`src/rtl/frame_capture_ctrl_pkg.sv`:
```
// rtl/frame_capture_ctrl_pkg.sv - shared state encoding, pixel formats and default geometry
package frame_capture_ctrl_pkg;

   typedef enum logic [1:0] {
      ST_IDLE    = 2'd0,
      ST_ARM     = 2'd1,
      ST_VBLANK  = 2'd2,
      ST_CAPTURE = 2'd3
   } state_e;

   localparam logic FMT_RGB444 = 1'b0;
   localparam logic FMT_RGB565 = 1'b1;

   localparam int DEF_H_ACTIVE = 640;
   localparam int DEF_V_ACTIVE = 480;
   localparam int DEF_ADDR_W   = 17;
   localparam int DEF_DEPTH    = 76800;
   localparam int DEF_CNT_W    = 11;

   // Low-bit mask a coordinate must clear to be kept; codes 2 and 3 both mean 1:4.
   function automatic logic [1:0] dec_mask(input logic [1:0] dec);
      case (dec)
         2'd0:    dec_mask = 2'b00;
         2'd1:    dec_mask = 2'b01;
         default: dec_mask = 2'b11;
      endcase
   endfunction

endpackage

```
`src/rtl/frame_capture_ctrl_pixel_pack.sv`:
```
// rtl/frame_capture_ctrl_pixel_pack.sv - byte-pair assembly and format mapping
module rgb_pixel_pack
   import frame_capture_ctrl_pkg::*;
(
   input  logic        clk_i,
   input  logic        rst_ni,
   input  logic        active_i,
   input  logic        clear_i,
   input  logic        href_i,
   input  logic        href_rise_i,
   input  logic [7:0]  byte_i,
   input  logic        fmt_i,
   output logic        pix_valid_o,
   output logic [15:0] pix_data_o
);

   logic       phase_q;
   logic [7:0] b1_q;
   logic       phase_eff;

   // The first byte of a line must land in phase 0 even if a stray odd byte was seen before.
   assign phase_eff   = href_rise_i ? 1'b0 : phase_q;
   assign pix_valid_o = active_i && href_i && phase_eff;

   always_ff @(posedge clk_i or negedge rst_ni) begin
      if (!rst_ni) begin
         phase_q <= 1'b0;
         b1_q    <= 8'h00;
      end else if (clear_i || !active_i) begin
         phase_q <= 1'b0;
      end else if (href_i) begin
         if (!phase_eff) begin
            b1_q    <= byte_i;
            phase_q <= 1'b1;
         end else begin
            phase_q <= 1'b0;
         end
      end
   end

   always_comb begin
      pix_data_o = {b1_q, byte_i};
      case (fmt_i)
         FMT_RGB444: pix_data_o = {4'h0, b1_q[7:4], b1_q[2:0], byte_i[7], byte_i[4:1]};
         FMT_RGB565: pix_data_o = {b1_q, byte_i};
         default:    pix_data_o = {b1_q, byte_i};
      endcase
   end

endmodule

```
`src/rtl/frame_capture_ctrl.sv`:
```
// rtl/frame_capture_ctrl.sv - camera byte stream to framebuffer writes with decimation and geometry checks
module frame_capture_ctrl
   import frame_capture_ctrl_pkg::*;
#(
   parameter int H_ACTIVE = DEF_H_ACTIVE,
   parameter int V_ACTIVE = DEF_V_ACTIVE,
   parameter int ADDR_W   = DEF_ADDR_W,
   parameter int DEPTH    = DEF_DEPTH,
   parameter int CNT_W    = DEF_CNT_W
) (
   input  logic              clk,
   input  logic              reset,
   input  logic              vsync,
   input  logic              href,
   input  logic [7:0]        D_data,
   input  logic              enable,
   input  logic              continuous,
   input  logic              start_capture,
   input  logic              fmt,
   input  logic [1:0]        dec,
   output logic              write_enable,
   output logic [ADDR_W-1:0] save_address,
   output logic [15:0]       save_data,
   output logic              busy,
   output logic              frame_done,
   output logic              line_err,
   output logic              frame_err,
   output logic              overflow
);

   logic              vs_q, vs_p_q, hr_q, hr_p_q;
   logic [7:0]        d_q;
   state_e            state_q;
   logic [CNT_W-1:0]  x_q, y_q;
   logic [ADDR_W-1:0] addr_q, save_address_q;
   logic              full_q;
   logic [15:0]       save_data_q;
   logic              fmt_q;
   logic [1:0]        dec_q;
   logic              write_enable_q, busy_q, frame_done_q;
   logic              line_err_q, frame_err_q, overflow_q;

   logic              vs_rise, vs_fall, hr_rise, hr_fall;
   logic              capturing, pack_clear, pix_valid, keep;
   logic [1:0]        keep_mask;
   logic [15:0]       pix_data;

   assign vs_rise    = vs_q && !vs_p_q;
   assign vs_fall    = !vs_q && vs_p_q;
   assign hr_rise    = hr_q && !hr_p_q;
   assign hr_fall    = !hr_q && hr_p_q;
   assign capturing  = (state_q == ST_CAPTURE) && enable;
   assign pack_clear = (state_q == ST_VBLANK) && vs_fall;
   assign keep_mask  = dec_mask(dec_q);
   assign keep       = ((x_q[1:0] & keep_mask) == 2'b00) && ((y_q[1:0] & keep_mask) == 2'b00);

   rgb_pixel_pack u_pack (
      .clk_i       (clk),
      .rst_ni      (reset),
      .active_i    (capturing),
      .clear_i     (pack_clear),
      .href_i      (hr_q),
      .href_rise_i (hr_rise),
      .byte_i      (d_q),
      .fmt_i       (fmt_q),
      .pix_valid_o (pix_valid),
      .pix_data_o  (pix_data)
   );

   always_ff @(posedge clk or negedge reset) begin
      if (!reset) begin
         vs_q           <= 1'b0;
         vs_p_q         <= 1'b0;
         hr_q           <= 1'b0;
         hr_p_q         <= 1'b0;
         d_q            <= 8'h00;
         state_q        <= ST_IDLE;
         x_q            <= '0;
         y_q            <= '0;
         addr_q         <= '0;
         save_address_q <= '0;
         full_q         <= 1'b0;
         save_data_q    <= 16'h0000;
         fmt_q          <= FMT_RGB444;
         dec_q          <= 2'd0;
         write_enable_q <= 1'b0;
         busy_q         <= 1'b0;
         frame_done_q   <= 1'b0;
         line_err_q     <= 1'b0;
         frame_err_q    <= 1'b0;
         overflow_q     <= 1'b0;
      end else begin
         vs_q           <= vsync;
         hr_q           <= href;
         d_q            <= D_data;
         vs_p_q         <= vs_q;
         hr_p_q         <= hr_q;
         write_enable_q <= 1'b0;
         frame_done_q   <= 1'b0;

         if (!enable) begin
            state_q <= ST_IDLE;
            busy_q  <= 1'b0;
         end else begin
            case (state_q)
               ST_IDLE: begin
                  if (continuous || start_capture) begin
                     state_q        <= ST_ARM;
                     busy_q         <= 1'b1;
                     line_err_q     <= 1'b0;
                     frame_err_q    <= 1'b0;
                     overflow_q     <= 1'b0;
                     addr_q         <= '0;
                     save_address_q <= '0;
                     full_q         <= 1'b0;
                  end
               end
               // Waiting for blanking first keeps a mid-frame arm from capturing a partial frame.
               ST_ARM: begin
                  if (vs_q) state_q <= ST_VBLANK;
               end
               ST_VBLANK: begin
                  if (vs_fall) begin
                     state_q <= ST_CAPTURE;
                     x_q     <= '0;
                     y_q     <= '0;
                     addr_q  <= '0;
                     full_q  <= 1'b0;
                     fmt_q   <= fmt;
                     dec_q   <= dec;
                  end
               end
               ST_CAPTURE: begin
                  if (pix_valid) begin
                     x_q <= x_q + CNT_W'(1);
                     if (keep) begin
                        if (full_q) begin
                           overflow_q <= 1'b1;
                        end else begin
                           write_enable_q <= 1'b1;
                           save_address_q <= addr_q;
                           save_data_q    <= pix_data;
                           if (addr_q == ADDR_W'(DEPTH - 1)) full_q <= 1'b1;
                           else                               addr_q <= addr_q + ADDR_W'(1);
                        end
                     end
                  end
                  if (hr_fall) begin
                     if (x_q != CNT_W'(H_ACTIVE)) line_err_q <= 1'b1;
                     y_q <= y_q + CNT_W'(1);
                     x_q <= '0;
                  end
                  if (vs_rise) begin
                     frame_done_q <= 1'b1;
                     if (y_q != CNT_W'(V_ACTIVE)) frame_err_q <= 1'b1;
                     if (continuous) begin
                        state_q <= ST_VBLANK;
                     end else begin
                        state_q <= ST_IDLE;
                        busy_q  <= 1'b0;
                     end
                  end
               end
               default: state_q <= ST_IDLE;
            endcase
         end
      end
   end

   assign write_enable = write_enable_q;
   assign save_address = save_address_q;
   assign save_data    = save_data_q;
   assign busy         = busy_q;
   assign frame_done   = frame_done_q;
   assign line_err     = line_err_q;
   assign frame_err    = frame_err_q;
   assign overflow     = overflow_q;

endmodule

```
`config.mk`:
```
export PLATFORM = asap7
export DESIGN_NAME = frame_capture_ctrl
export DESIGN_NICKNAME = d
export VERILOG_FILES = /design/src/rtl/frame_capture_ctrl_pkg.sv /design/src/rtl/frame_capture_ctrl_pixel_pack.sv /design/src/rtl/frame_capture_ctrl.sv
export SDC_FILE = /design/constraint.sdc
export NUM_CORES = 1
export LEC_CHECK = 0
export ABC_AREA = 1
export BUFFER_PORTS_ARGS = -buffer_cell BUFx4_ASAP7_75t_R
export CAP_MARGIN = 5
export CORE_ASPECT_RATIO = 0.5
export CORE_MARGIN = 1
export CORE_UTILIZATION = 50
export CORNER = BC
export DETAILED_ROUTE_END_ITERATION = 6
export PLACE_DENSITY_LB_ADDON = 0.12
export SLEW_MARGIN = 20
export SYNTH_ARGS = -nofsm -noshare
export SYNTH_HDL_FRONTEND = slang
export SYNTH_HIERARCHICAL = 1
export SYNTH_MINIMUM_KEEP_SIZE = 0
export SYNTH_SLANG_ARGS = --single-unit
```
`constraint.sdc`:
```
# times in ps, capacitances in fF
create_clock -name clk -period 252 [get_ports clk]
set_input_delay 12.6 -clock clk [delete_from_list [all_inputs] [get_ports clk]]
set_output_delay 12.6 -clock clk [all_outputs]
set_load 1 [all_outputs]
```
==> out/results.tsv, run 1 <==
stage	metric	value	unit
sta	Setup TNS	0	ps
sta	Slew Limit Headroom	42.80	%
die	die height	11.59	um
cells_and_area	commonest non-fill, non-tap cells in the layout	INVx1 (113), DFFASRHQNx1 (105), TIEHIx1 (105)	
logic_synthesis	Mapped Area	91.90	um2
place	DP Worst Slack	0.8979	ps
logic_synthesis	sequential cell area fraction in the yosys report	43.31	%
global_route	number of global-route vias before repair	5948	
die	Die ar.	245.3	um2
logic_synthesis	post-synthesis instance total	687	
critical_path	Crit path arrival time	278	ps
die	core region area	180.6	um2
sta	min setup slack post-route	12.06	ps
global_route	first-pass GRT wire length	2913	um
sta	Slew Viols, Final	0	
cells_and_area	post-layout util	61.19	%
detailed_routing	DR WL/cell	1.780	um
logic_synthesis	Syn Area/Cell	0.1338	um2
sta	Tightest Pin Transition	183.0	ps
detailed_routing	drt pass-1 iters	3	
hold_path	Worst Hold Class	primary input to flip-flop	
power_and_ir_drop	leak pwr	55.19	nW
clocking	Max Root-Sink Buffers	2	
detailed_routing	Vias	6316	
detailed_routing	number of remaining DRC errors	0	
sta	Final Hold Viols	0	
global_route	overall routing resource usage	9.089	%
logic_synthesis	Synth Warn #	33	
die	Cell Rows	35	
power_and_ir_drop	worst vdd ir	6.120	mV
critical_path	Worst Path Max Fanout	10	
run	max cap viols	0	
sta	final setup vio count	0	
die	num ports	57	
sta	crit share post-route	95.21	%
die	Starting Density	50.87	%
cells_and_area	diode count	0	
critical_path	worst path required time	290	ps
sta	Tmin final	239.9	ps
cells_and_area	final net count	936	
power_and_ir_drop	Total Power	2.026	mW
cells_and_area	fill cell count	1004	
critical_path	CP Class	flip-flop to flip-flop	
clocking	Clk pin slew, worst setup/hold paths	23	ps
clocking	Num CTS Buffers	9	
place	PortBufs	56	
clocking	CTS H-tree depth	3	
sta	RSZ-0062 raised after global routing	no	
detailed_routing	Post-Route WL	1766	um
cells_and_area	Layout area overhead	20.28	%
sta	Min Hold Slack	3.537	ps
clocking	CTS tree	done	
logic_synthesis	Seq cells post-synth	105	
sta	Worst Skew	5.000	ps
cells_and_area	commonest non-fill, non-tap cell in the layout	INVx1	
place	HPWL after DPL	1270	um
critical_path	CP Launch Type	flip-flop	
clocking	clk root buf	BUFx4	
clocking	Clock Latency Late Sink	52	ps
logic_synthesis	library cells used by synthesis	29	
detailed_routing	vias per inst	6.367	
die	die width	21.17	um
sta	Peak Freq	4168	MHz
detailed_routing	DR iter-0 viols	100	
cells_and_area	share of cells above drive strength 1	24.08	%
detailed_routing	antenna-violating nets left	0	
global_route	total global routing overflow	0	
critical_path	kind of end point of the critical path	flip-flop	
outcome	status	finished clean	
place	RePlAce Congestion	0.5597	
clocking	CTS sink count	105	
power_and_ir_drop	PD cells	18330	mW/mm2
global_route	largest net degree at the start of global routing	52	
-- routing by layer --
layer,vias to the layer above,global-route usage [%],wire (um)
M1,2520,-,-
M2,3468,23.06,747
M3,285,17.39,838
M4,43,2.482,144
M5,0,1.608,35
M6,0,0,0
M7,-,0,0
-- repair_timing --
item	CTS	global route
setup buffers	1	1
gates resized for setup	0	0
cloned	0	0
endpoints found under the setup margin	2	10
hold buffers	56	2
endpoints found under the hold margin	75	2
pin swaps	0	1
-- worst max-delay path: stages, from the launching register on --
cell,delay [ps]
DFFASRHQNx1,41
BUFx3,19
INVx8,7
NAND2x2,8
NOR2x2,12
NAND2x2,14
INVx8,6
AND3x2,26
OAI21x1,15
NOR3x1,18
NAND2x2,21
BUFx6f,23
OAI21x1,11
-- report_power, final --
group	switching [mW]	leakage [nW]	internal, mW
Sequential	0.0967	11.1	0.581
Clock	0.220	1.07	0.102
Combinational	0.630	43.0	0.396
Total	0.947	55.2	1.08
-- state kept, by name (all words and copies together), names as in the netlist --
register / count
hr_p_q: 1
overflow: 1
u_pack/b1_q: 8
d_q: 8
save_address: 17
dec_q: 2
busy: 1
vs_q: 1
addr_q: 17
line_err: 1
full_q: 1
save_data: 16
vs_p_q: 1
hr_q: 1
frame_err: 1
write_enable: 1
frame_done: 1
fmt_q: 1
y_q: 11
u_pack/phase_q: 1
x_q: 11
state_q: 2
-- synth_stat cells, drive strengths merged --
master,count,area share (%)
INV,120,6.0
DFFASRHQN,105,43
NAND2,105,11
NOR2,76,7.9
OAI21,65,8.3
AO21,50,4.8
AND3,40,3.8
AOI21,32,4.1
AND2,23,2.2
BUF,22,2.3
NOR3,13,2.3
OA21,12,1.3
NAND3,6,1.0
AND4,4,0.44
OAI22,3,0.48
OR2,3,0.29
AOI211,2,0.38
OR4,2,0.22
TIEHI,2,0.095
OR3,1,0.095
OR5,1,0.13
-- worst paths after layout --
path | start | end | slack (ps) | cells after the start
min in group asynchronous | reset | u_pack/phase_q | 13 | 5
hold reg to reg | frame_err | frame_err | 40 | 1
max in group asynchronous | reset | u_pack/b1_q[2] | 164 | 5
setup reg to reg | state_q[0] | addr_q[15] | 12 | 12
hold / removal | enable | overflow | 4 | 4
setup / recovery | state_q[0] | addr_q[15] | 12 | 12
-- metrics by stage --
step,area (um2),cells
after global placement,104.4,917
final,110.5,992
after CTS,110.2,989
after detailed placement,104.4,917
after floorplan,96.67,790
after global routing,110.5,992
-- kinds of logic after synthesis --
kind of cell,synth area share [%]
and+or+nand+nor,28.99
other,0.09519
AOI/OAI and AO/OA,19.26
buffers and inverters,8.345
DFF,43.31
-- area by class of cell --
cell class	instances	area [um2]	area share, %
clock buffers	9	0.9185	0.8310
tie cells	105	4.593	4.155
inverters	120	5.555	5.026
well taps	70	2.041	1.847
flip-flops and latches	105	39.80	36.01
multi-input cells	438	44.47	40.23
repair buffers	139	12.42	11.24
clock inverters	6	0.7290	0.6595
Power figures use the tool's default switching activity.
==> run 2, diff against run 1 <==
CAP_MARGIN = default   (was 5)
CELL_PAD_IN_SITES_DETAIL_PLACEMENT = 1   (was default)
CELL_PAD_IN_SITES_GLOBAL_PLACEMENT = 1   (was default)
CORE_UTILIZATION = 44   (was 50)
PLACE_DENSITY_LB_ADDON = 0.1   (was 0.12)
==> run 2 against run 1 <==
Setup slack got worse by 2.3 ps. Worst hold slack improved by 0.89 ps. Combinational power about the same. Sequential share of layout area down 0.24 points. Die area grew 12%. Clock-buffer cell count grew 4. Maximum frequency shrank 0.94%. Clock skew shrank 0.55 ps. Total power grew 4.0%.
==> out/results.tsv, run 2 (synthesis gave the netlist of run 1 again) <==
stage	metric	value	unit	change
global_route	overall routing resource usage	9.075	%	-0.014 points
critical_path	Crit-path slowest cell	DFFASRHQNx1		
power_and_ir_drop	Total Power	2.108	mW	+4.0%
power_and_ir_drop	Switching Power	952.9	uW	+0.60%
die	die height	12.22	um	+5.5%
clocking	Clk pin slew, worst setup/hold paths	22	ps	about the same
cells_and_area	final net count	937		+0.11%
power_and_ir_drop	internal power	1.155	mW	+7.0%
die	num ports	57		unchanged
critical_path	worst path bufs/invs	5		+1
power_and_ir_drop	worst vdd ir	5.379	mV	-12%
power_and_ir_drop	PD cells	18940	mW/mm2	+3.3%
place	HPWL after DPL	1365	um	+7.5%
global_route	largest net degree at the start of global routing	61		+17%
critical_path	Worst Path Max Fanout	19		+9
sta	Min Hold Slack	4.428	ps	+0.8906 ps
critical_path	CP most frequent cell	NAND2x2		
die	die width	22.44	um	+6.0%
die	core region area	203.9	um2	+13%
critical_path	worst path required time	290	ps	about the same
sta	Worst Skew	4.449	ps	-0.5515 ps
run	max cap viols	0		unchanged
power_and_ir_drop	clock share of power	18.2	%	+2.3 points
critical_path	Crit path arrival time	280	ps	+2 ps
sta	Tightest Pin Transition	172.8	ps	-10.18 ps
critical_path	crit-path cells	BUFx3 > INVx8 > NAND2x2 > NOR2x2 > NAND2x2 > INVx8 > AND3x4 > BUFx6f > AND3x1 > BUFx6f > NAND2x2 > AO21x1		
sta	Slew Limit Headroom	45.99	%	+3.2 points
global_route	number of global-route vias before repair	6249		+5.1%
clocking	clk root buf	BUFx4		
power_and_ir_drop	Sw Share	45.21	%	-1.5 points
detailed_routing	DR iter-0 viols	94		-6.0%
critical_path	r2r startpoint	state_q[0]		
critical_path	CP Launch Type	flip-flop		
clocking	Clock Latency Late Sink	52	ps	about the same
clocking	CTS H-tree depth	3		unchanged
clocking	Max Root-Sink Buffers	2		unchanged
hold_path	HP Start	enable		
place	PortBufs	56		unchanged
detailed_routing	number of remaining DRC errors	0		unchanged
detailed_routing	Vias	6451		+2.1%
power_and_ir_drop	leak pwr	56.17	nW	+1.8%
sta	Slew Viols, Final	0		unchanged
sta	min setup slack post-route	9.774	ps	-2.286 ps
detailed_routing	drt pass-1 iters	4		+1
global_route	total global routing overflow	0		unchanged
die	Die ar.	274.2	um2	+12%
clocking	CTS tree	done		
sta	crit share post-route	96.12	%	+0.91 points
cells_and_area	commonest non-fill, non-tap cells in the layout	INVx1 (113), DFFASRHQNx1 (105), TIEHIx1 (105)		
hold_path	Worst Hold Class	primary input to flip-flop		
sta	final setup vio count	0		unchanged
clocking	Num CTS Buffers	9		unchanged
cells_and_area	diode count	0		unchanged
place	DP Worst Slack	0.8302	ps	-0.06772 ps
hold_path	Hold Path Cell Cnt	4		unchanged
detailed_routing	vias per inst	6.477		+1.7%
critical_path	CP delay by family, top	simple AND/OR/NAND/NOR gates		
hold_path	WHS Endpoint	overflow		
outcome	status	finished clean		
detailed_routing	Post-Route WL	1942	um	+10%
clocking	CTS sink count	105		unchanged
die	Starting Density	45.07	%	-5.8 points
cells_and_area	commonest non-fill, non-tap cell in the layout	INVx1		
cells_and_area	share of cells above drive strength 1	24.19	%	+0.11 points
power_and_ir_drop	sequential power share	32.2	%	-1.2 points
power_and_ir_drop	Combinational Power Share	49.6	%	-1.0 points
cells_and_area	Layout area overhead	21.07	%	
global_route	first-pass GRT wire length	3182	um	+9.2%
sta	Final Hold Viols	0		unchanged
critical_path	CP Class	flip-flop to flip-flop		
critical_path	end of the worst register-to-register path	save_data[13]		
detailed_routing	antenna-violating nets left	0		unchanged
place	RePlAce Congestion	0.5388		-3.7%
critical_path	delay of the slowest critical-path stage	42	ps	about the same
die	Cell Rows	37		+5.7%
sta	RSZ-0062 raised after global routing	no		
detailed_routing	DR WL/cell	1.950	um	+9.5%
critical_path	reg-to-reg slack, setup	10	ps	-2 ps
sta	Peak Freq	4128	MHz	-0.94%
sta	Tmin final	242.2	ps	+2.286 ps
critical_path	kind of end point of the critical path	flip-flop		
critical_path	reg2reg path depth	12		unchanged
run 2: worst max-delay path by stage:
| stage | from | endpoint | slack, ps | cells past startpoint |
|---|---|---|---|---|
| 2_1_floorplan | state_q[1] | full_q | -24 | 12 |
| 3_3_place_gp | state_q[0] | save_data[4] | 5 | 11 |
| 3_5_place_dp | state_q[0] | save_data[15] | 0.8 | 11 |
| 4_1_cts | state_q[0] | save_data[9] | 6 | 12 |
| 5_1_grt | state_q[0] | addr_q[10] | 1 | 13 |
| 6_report | state_q[0] | save_data[13] | 10 | 12 |
run 2: timing repair:
item,4_1_cts,5_1_grt
cloned,1,1
hold buffers,56,1
setup endpoints to repair,17,26
gates resized for setup,1,8
pin swaps,0,13
setup buffers,1,1
endpoints found under the hold margin,90,1
run 2: worst register-to-register path, delay by kind of cell (launching register included):
kind / cells / stage delay, ps
simple gates: 6 / 105
buf+inv: 5 / 62
flops: 1 / 42
compound gates: 1 / 19
run 2: area by class of cell:
class,instances,area (um2)
timing repair buffer,138,12.41
tie,105,4.593
clock inverter,1,0.08748
inverter,120,5.555
multi-input combinational,440,44.92
tap,74,2.158
clock buffer,13,1.735
fill,1453,92.66
sequential,105,39.80
run 2: per-stage QoR:
| stage | instances | TNS (ps) | utilization [%] | cell area [um2] |
|---|---|---|---|---|
| 2_1_floorplan | 790 | -467.8 | - | 96.67 |
| 3_3_place_gp | 921 | 0 | 51.27 | 104.5 |
| 3_5_place_dp | 921 | 0 | 51.27 | 104.5 |
| 4_1_cts | 993 | 0 | 54.28 | 110.7 |
| 5_1_grt | 996 | 0 | 54.56 | 111.3 |
| 6_report | 996 | 0 | 54.56 | 111.3 |
run 2: layer usage:
layer  track usage, %  vias to the layer above  routed length, um
M7                  0                        -                  0
M6                  0                        0                  0
M5              1.708                        0                 39
M4              2.734                       46                133
M3              17.47                      227                914
M2              22.55                     3655                854
M1                  -                     2523                  -
run 2: power by group through the flow:
| stage | Sequential [mW] | Combinational [mW] | Clock [mW] |
|---|---|---|---|
| 2_1_floorplan | 0.680 | 0.861 | 0 |
| 3_3_place_gp | 0.697 | 0.987 | 0 |
| 3_5_place_dp | 0.699 | 0.993 | 0 |
| 4_1_cts | 0.679 | 1.04 | 0.391 |
| 5_1_grt | 0.687 | 1.10 | 0.407 |
| 6_report | 0.679 | 1.05 | 0.384 |
==> run 3, diff against run 2 <==
CORE_UTILIZATION = 45   (was 44)
CTS_BUF_LIST = BUFx8_ASAP7_75t_R   (was default)
==> run 3 against run 2 <==
Clock skew is 0.45 ps higher. Non-clock buffer count is 13 lower. Total power up 0.45%. Combinational power hardly changed. Critical path depth unchanged. Setup slack worse by 3.2 ps. Final area is 0.93% lower. Worst hold slack about the same. Register-to-register slack worse by 3 ps. Die area shrank 1.9%. Routed wire length down 3.2%. Critical endpoint is now addr_q[3].
==> out/results.tsv, run 3 (synthesis gave the netlist of run 1 again) <==
stage	metric	value	unit	change
critical_path	end of the worst register-to-register path	addr_q[3]		
clocking	CTS tree	done		
clocking	Clock Latency Late Sink	45	ps	-7 ps
critical_path	Crit-path slowest cell	DFFASRHQNx1		
sta	Worst Skew	4.897	ps	+0.4478 ps
cells_and_area	commonest non-fill, non-tap cells in the layout	INVx1 (114), DFFASRHQNx1 (105), TIEHIx1 (105)		
outcome	status	finished clean		
die	die width	22.21	um	-1.0%
power_and_ir_drop	internal power	1.163	mW	+0.76%
sta	min setup slack post-route	6.554	ps	-3.220 ps
die	die height	12.11	um	-0.93%
sta	RSZ-0062 raised after global routing	yes		
clocking	Max Root-Sink Buffers	2		unchanged
cells_and_area	post-layout util	54.78	%	+0.22 points
critical_path	r2r startpoint	state_q[0]		
sta	final setup vio count	0		unchanged
sta	crit share post-route	97.40	%	+1.3 points
critical_path	reg-to-reg slack, setup	7	ps	-3 ps
place	DP Worst Slack	-0.1702	ps	-1.000 ps
critical_path	kind of end point of the critical path	flip-flop		
cells_and_area	final net count	922		-1.6%
power_and_ir_drop	Switching Power	953.5	uW	about the same
global_route	number of global-route vias before repair	6156		-1.5%
detailed_routing	Vias	6374		-1.2%
clocking	Num CTS Buffers	9		unchanged
clocking	Clk pin slew, worst setup/hold paths	14	ps	-8 ps
hold_path	HP Start	continuous		
cells_and_area	Layout area overhead	19.94	%	
sta	Final Hold Viols	0		unchanged
die	Starting Density	45.67	%	+0.60 points
critical_path	CP most frequent cell	NAND2x2		
run	max cap viols	0		unchanged
detailed_routing	vias per inst	6.484		+0.11%
detailed_routing	DR WL/cell	1.911	um	-2.0%
sta	Slew Limit Headroom	71.29	%	+25 points
critical_path	delay of the slowest critical-path stage	59	ps	+18 ps
critical_path	CP Class	flip-flop to flip-flop		
sta	Min Hold Slack	4.429	ps	+0.0008000 ps
critical_path	CP Launch Type	flip-flop		
sta	Peak Freq	4074	MHz	-1.3%
power_and_ir_drop	clock share of power	19.4	%	+1.2 points
place	Placed Cells	921		unchanged
power_and_ir_drop	worst vdd ir	7.264	mV	+35%
detailed_routing	antenna-violating nets left	0		unchanged
hold_path	Worst Hold Class	primary input to flip-flop		
power_and_ir_drop	sequential power share	32.5	%	+0.3 points
critical_path	worst path required time	280	ps	-10 ps
clocking	CTS H-tree depth	3		unchanged
hold_path	WHS Endpoint	busy		
sta	Slew Viols, Final	0		unchanged
die	Cell Rows	37		unchanged
hold_path	Hold Path Cell Cnt	4		unchanged
detailed_routing	Post-Route WL	1879	um	-3.2%
power_and_ir_drop	PD cells	19210	mW/mm2	+1.4%
cells_and_area	post-route insts no fill	983		-1.3%
place	HPWL after DPL	1381	um	+1.2%
clocking	CTS sink count	105		unchanged
die	core region area	201.2	um2	-1.3%
detailed_routing	drt pass-1 iters	3		-1
sta	Tmin final	245.4	ps	+3.220 ps
cells_and_area	share of cells above drive strength 1	22.99	%	-1.2 points
global_route	total global routing overflow	0		unchanged
power_and_ir_drop	Sw Share	45.04	%	-0.17 points
detailed_routing	number of remaining DRC errors	0		unchanged
cells_and_area	commonest non-fill, non-tap cell in the layout	INVx1		
critical_path	reg2reg path depth	12		unchanged
clocking	clk root buf	BUFx8		
place	cell area after placement	104.5	um2	about the same
global_route	first-pass GRT wire length	3113	um	-2.2%
critical_path	Worst Path Max Fanout	9		-10
cells_and_area	diode count	0		unchanged
place	PortBufs	56		unchanged
sta	Tightest Pin Transition	91.86	ps	-80.98 ps
power_and_ir_drop	Combinational Power Share	48.1	%	-1.5 points
die	num ports	57		unchanged
global_route	overall routing resource usage	9.010	%	-0.064 points
power_and_ir_drop	leak pwr	55.48	nW	-1.2%
critical_path	crit-path cells	INVx8 > NAND2x2 > NOR2x2 > NAND2x2 > INVx8 > AND3x2 > OAI21x1 > NOR2x1 > NAND2x2 > NOR2x2 > NAND2x1 > NAND2x1		
detailed_routing	DR iter-0 viols	89		-5.3%
die	Die ar.	268.8	um2	-1.9%
cells_and_area	fill cell count	1467		+0.96%
place	RePlAce Congestion	0.5423		+0.65%
cells_and_area	Design Area, Final	110.2	um2	-0.93%
critical_path	Crit path arrival time	273	ps	-6 ps
global_route	largest net degree at the start of global routing	33		-46%
==> run 3: worst max path at each step <==
stage                from                to  slack [ps]  depth (start not counted)
2_1_floorplan  state_q[1]            full_q         -24                         12
3_3_place_gp   state_q[0]         addr_q[8]           5                         11
3_5_place_dp   state_q[0]         addr_q[9]        -0.2                         11
4_1_cts        state_q[0]  save_address[16]           9                         10
5_1_grt        state_q[0]         addr_q[3]        -0.5                         12
6_report       state_q[0]         addr_q[3]           7                         12
==> run 3: routing by layer <==
layer  up-vias  part of all wire (%)  global-route usage (%)  wire [um]
M1        2493                     -                       -          -
M2        3585                    43                   22.18        813
M3         250                    48                   17.83        897
M4          46                   6.8                   2.517        128
M5           0                   2.1                   1.586         39
M6           0                     0                       0          0
M7           -                     0                       0          0
==> run 3: final cells by class <==
| cell class | instances | area [um2] | share of cell area, % |
|---|---|---|---|
| inverters | 120 | 5.555 | 5.040 |
| well taps | 74 | 2.158 | 1.958 |
| clock inverters | 6 | 0.4082 | 0.3704 |
| flip-flops and latches | 105 | 39.80 | 36.11 |
| clock buffers | 10 | 1.750 | 1.587 |
| tie cells | 105 | 4.593 | 4.167 |
| multi-input cells | 438 | 44.53 | 40.40 |
| repair buffers | 125 | 11.43 | 10.37 |
==> run 3: power groups by stage <==
| stage | clock network [mW] | logic, mW | registers (mW) |
|---|---|---|---|
| 5_1_grt | 0.434 | 1.07 | 0.696 |
| 4_1_cts | 0.418 | 1.01 | 0.689 |
| 2_1_floorplan | 0 | 0.861 | 0.680 |
| 6_report | 0.411 | 1.02 | 0.687 |
| 3_3_place_gp | 0 | 0.976 | 0.698 |
| 3_5_place_dp | 0 | 0.984 | 0.700 |
==> run 3: worst max-delay path, delay by kind of cell (launching register included) <==
kind,cells,cell delay (ps)
compound gates,1,15
buf+inv,2,18
flops,1,59
simple gates,9,134
==> run 3: repair_timing <==
action	in CTS	in global routing
setup buffers	2	2
endpoints found under the setup margin	2	4
resized for setup	0	1
cloned	0	0
pin swaps	1	0
hold endpoints to repair	61	0
hold buffers	42	0
==> run 3: stage by stage <==
step,TNS [ps],total power [mW]
2_1_floorplan,-467.8,1.541
3_3_place_gp,0,1.675
3_5_place_dp,-0.3320,1.684
4_1_cts,0,2.120
5_1_grt,-0.5458,2.201
6_report,0,2.117
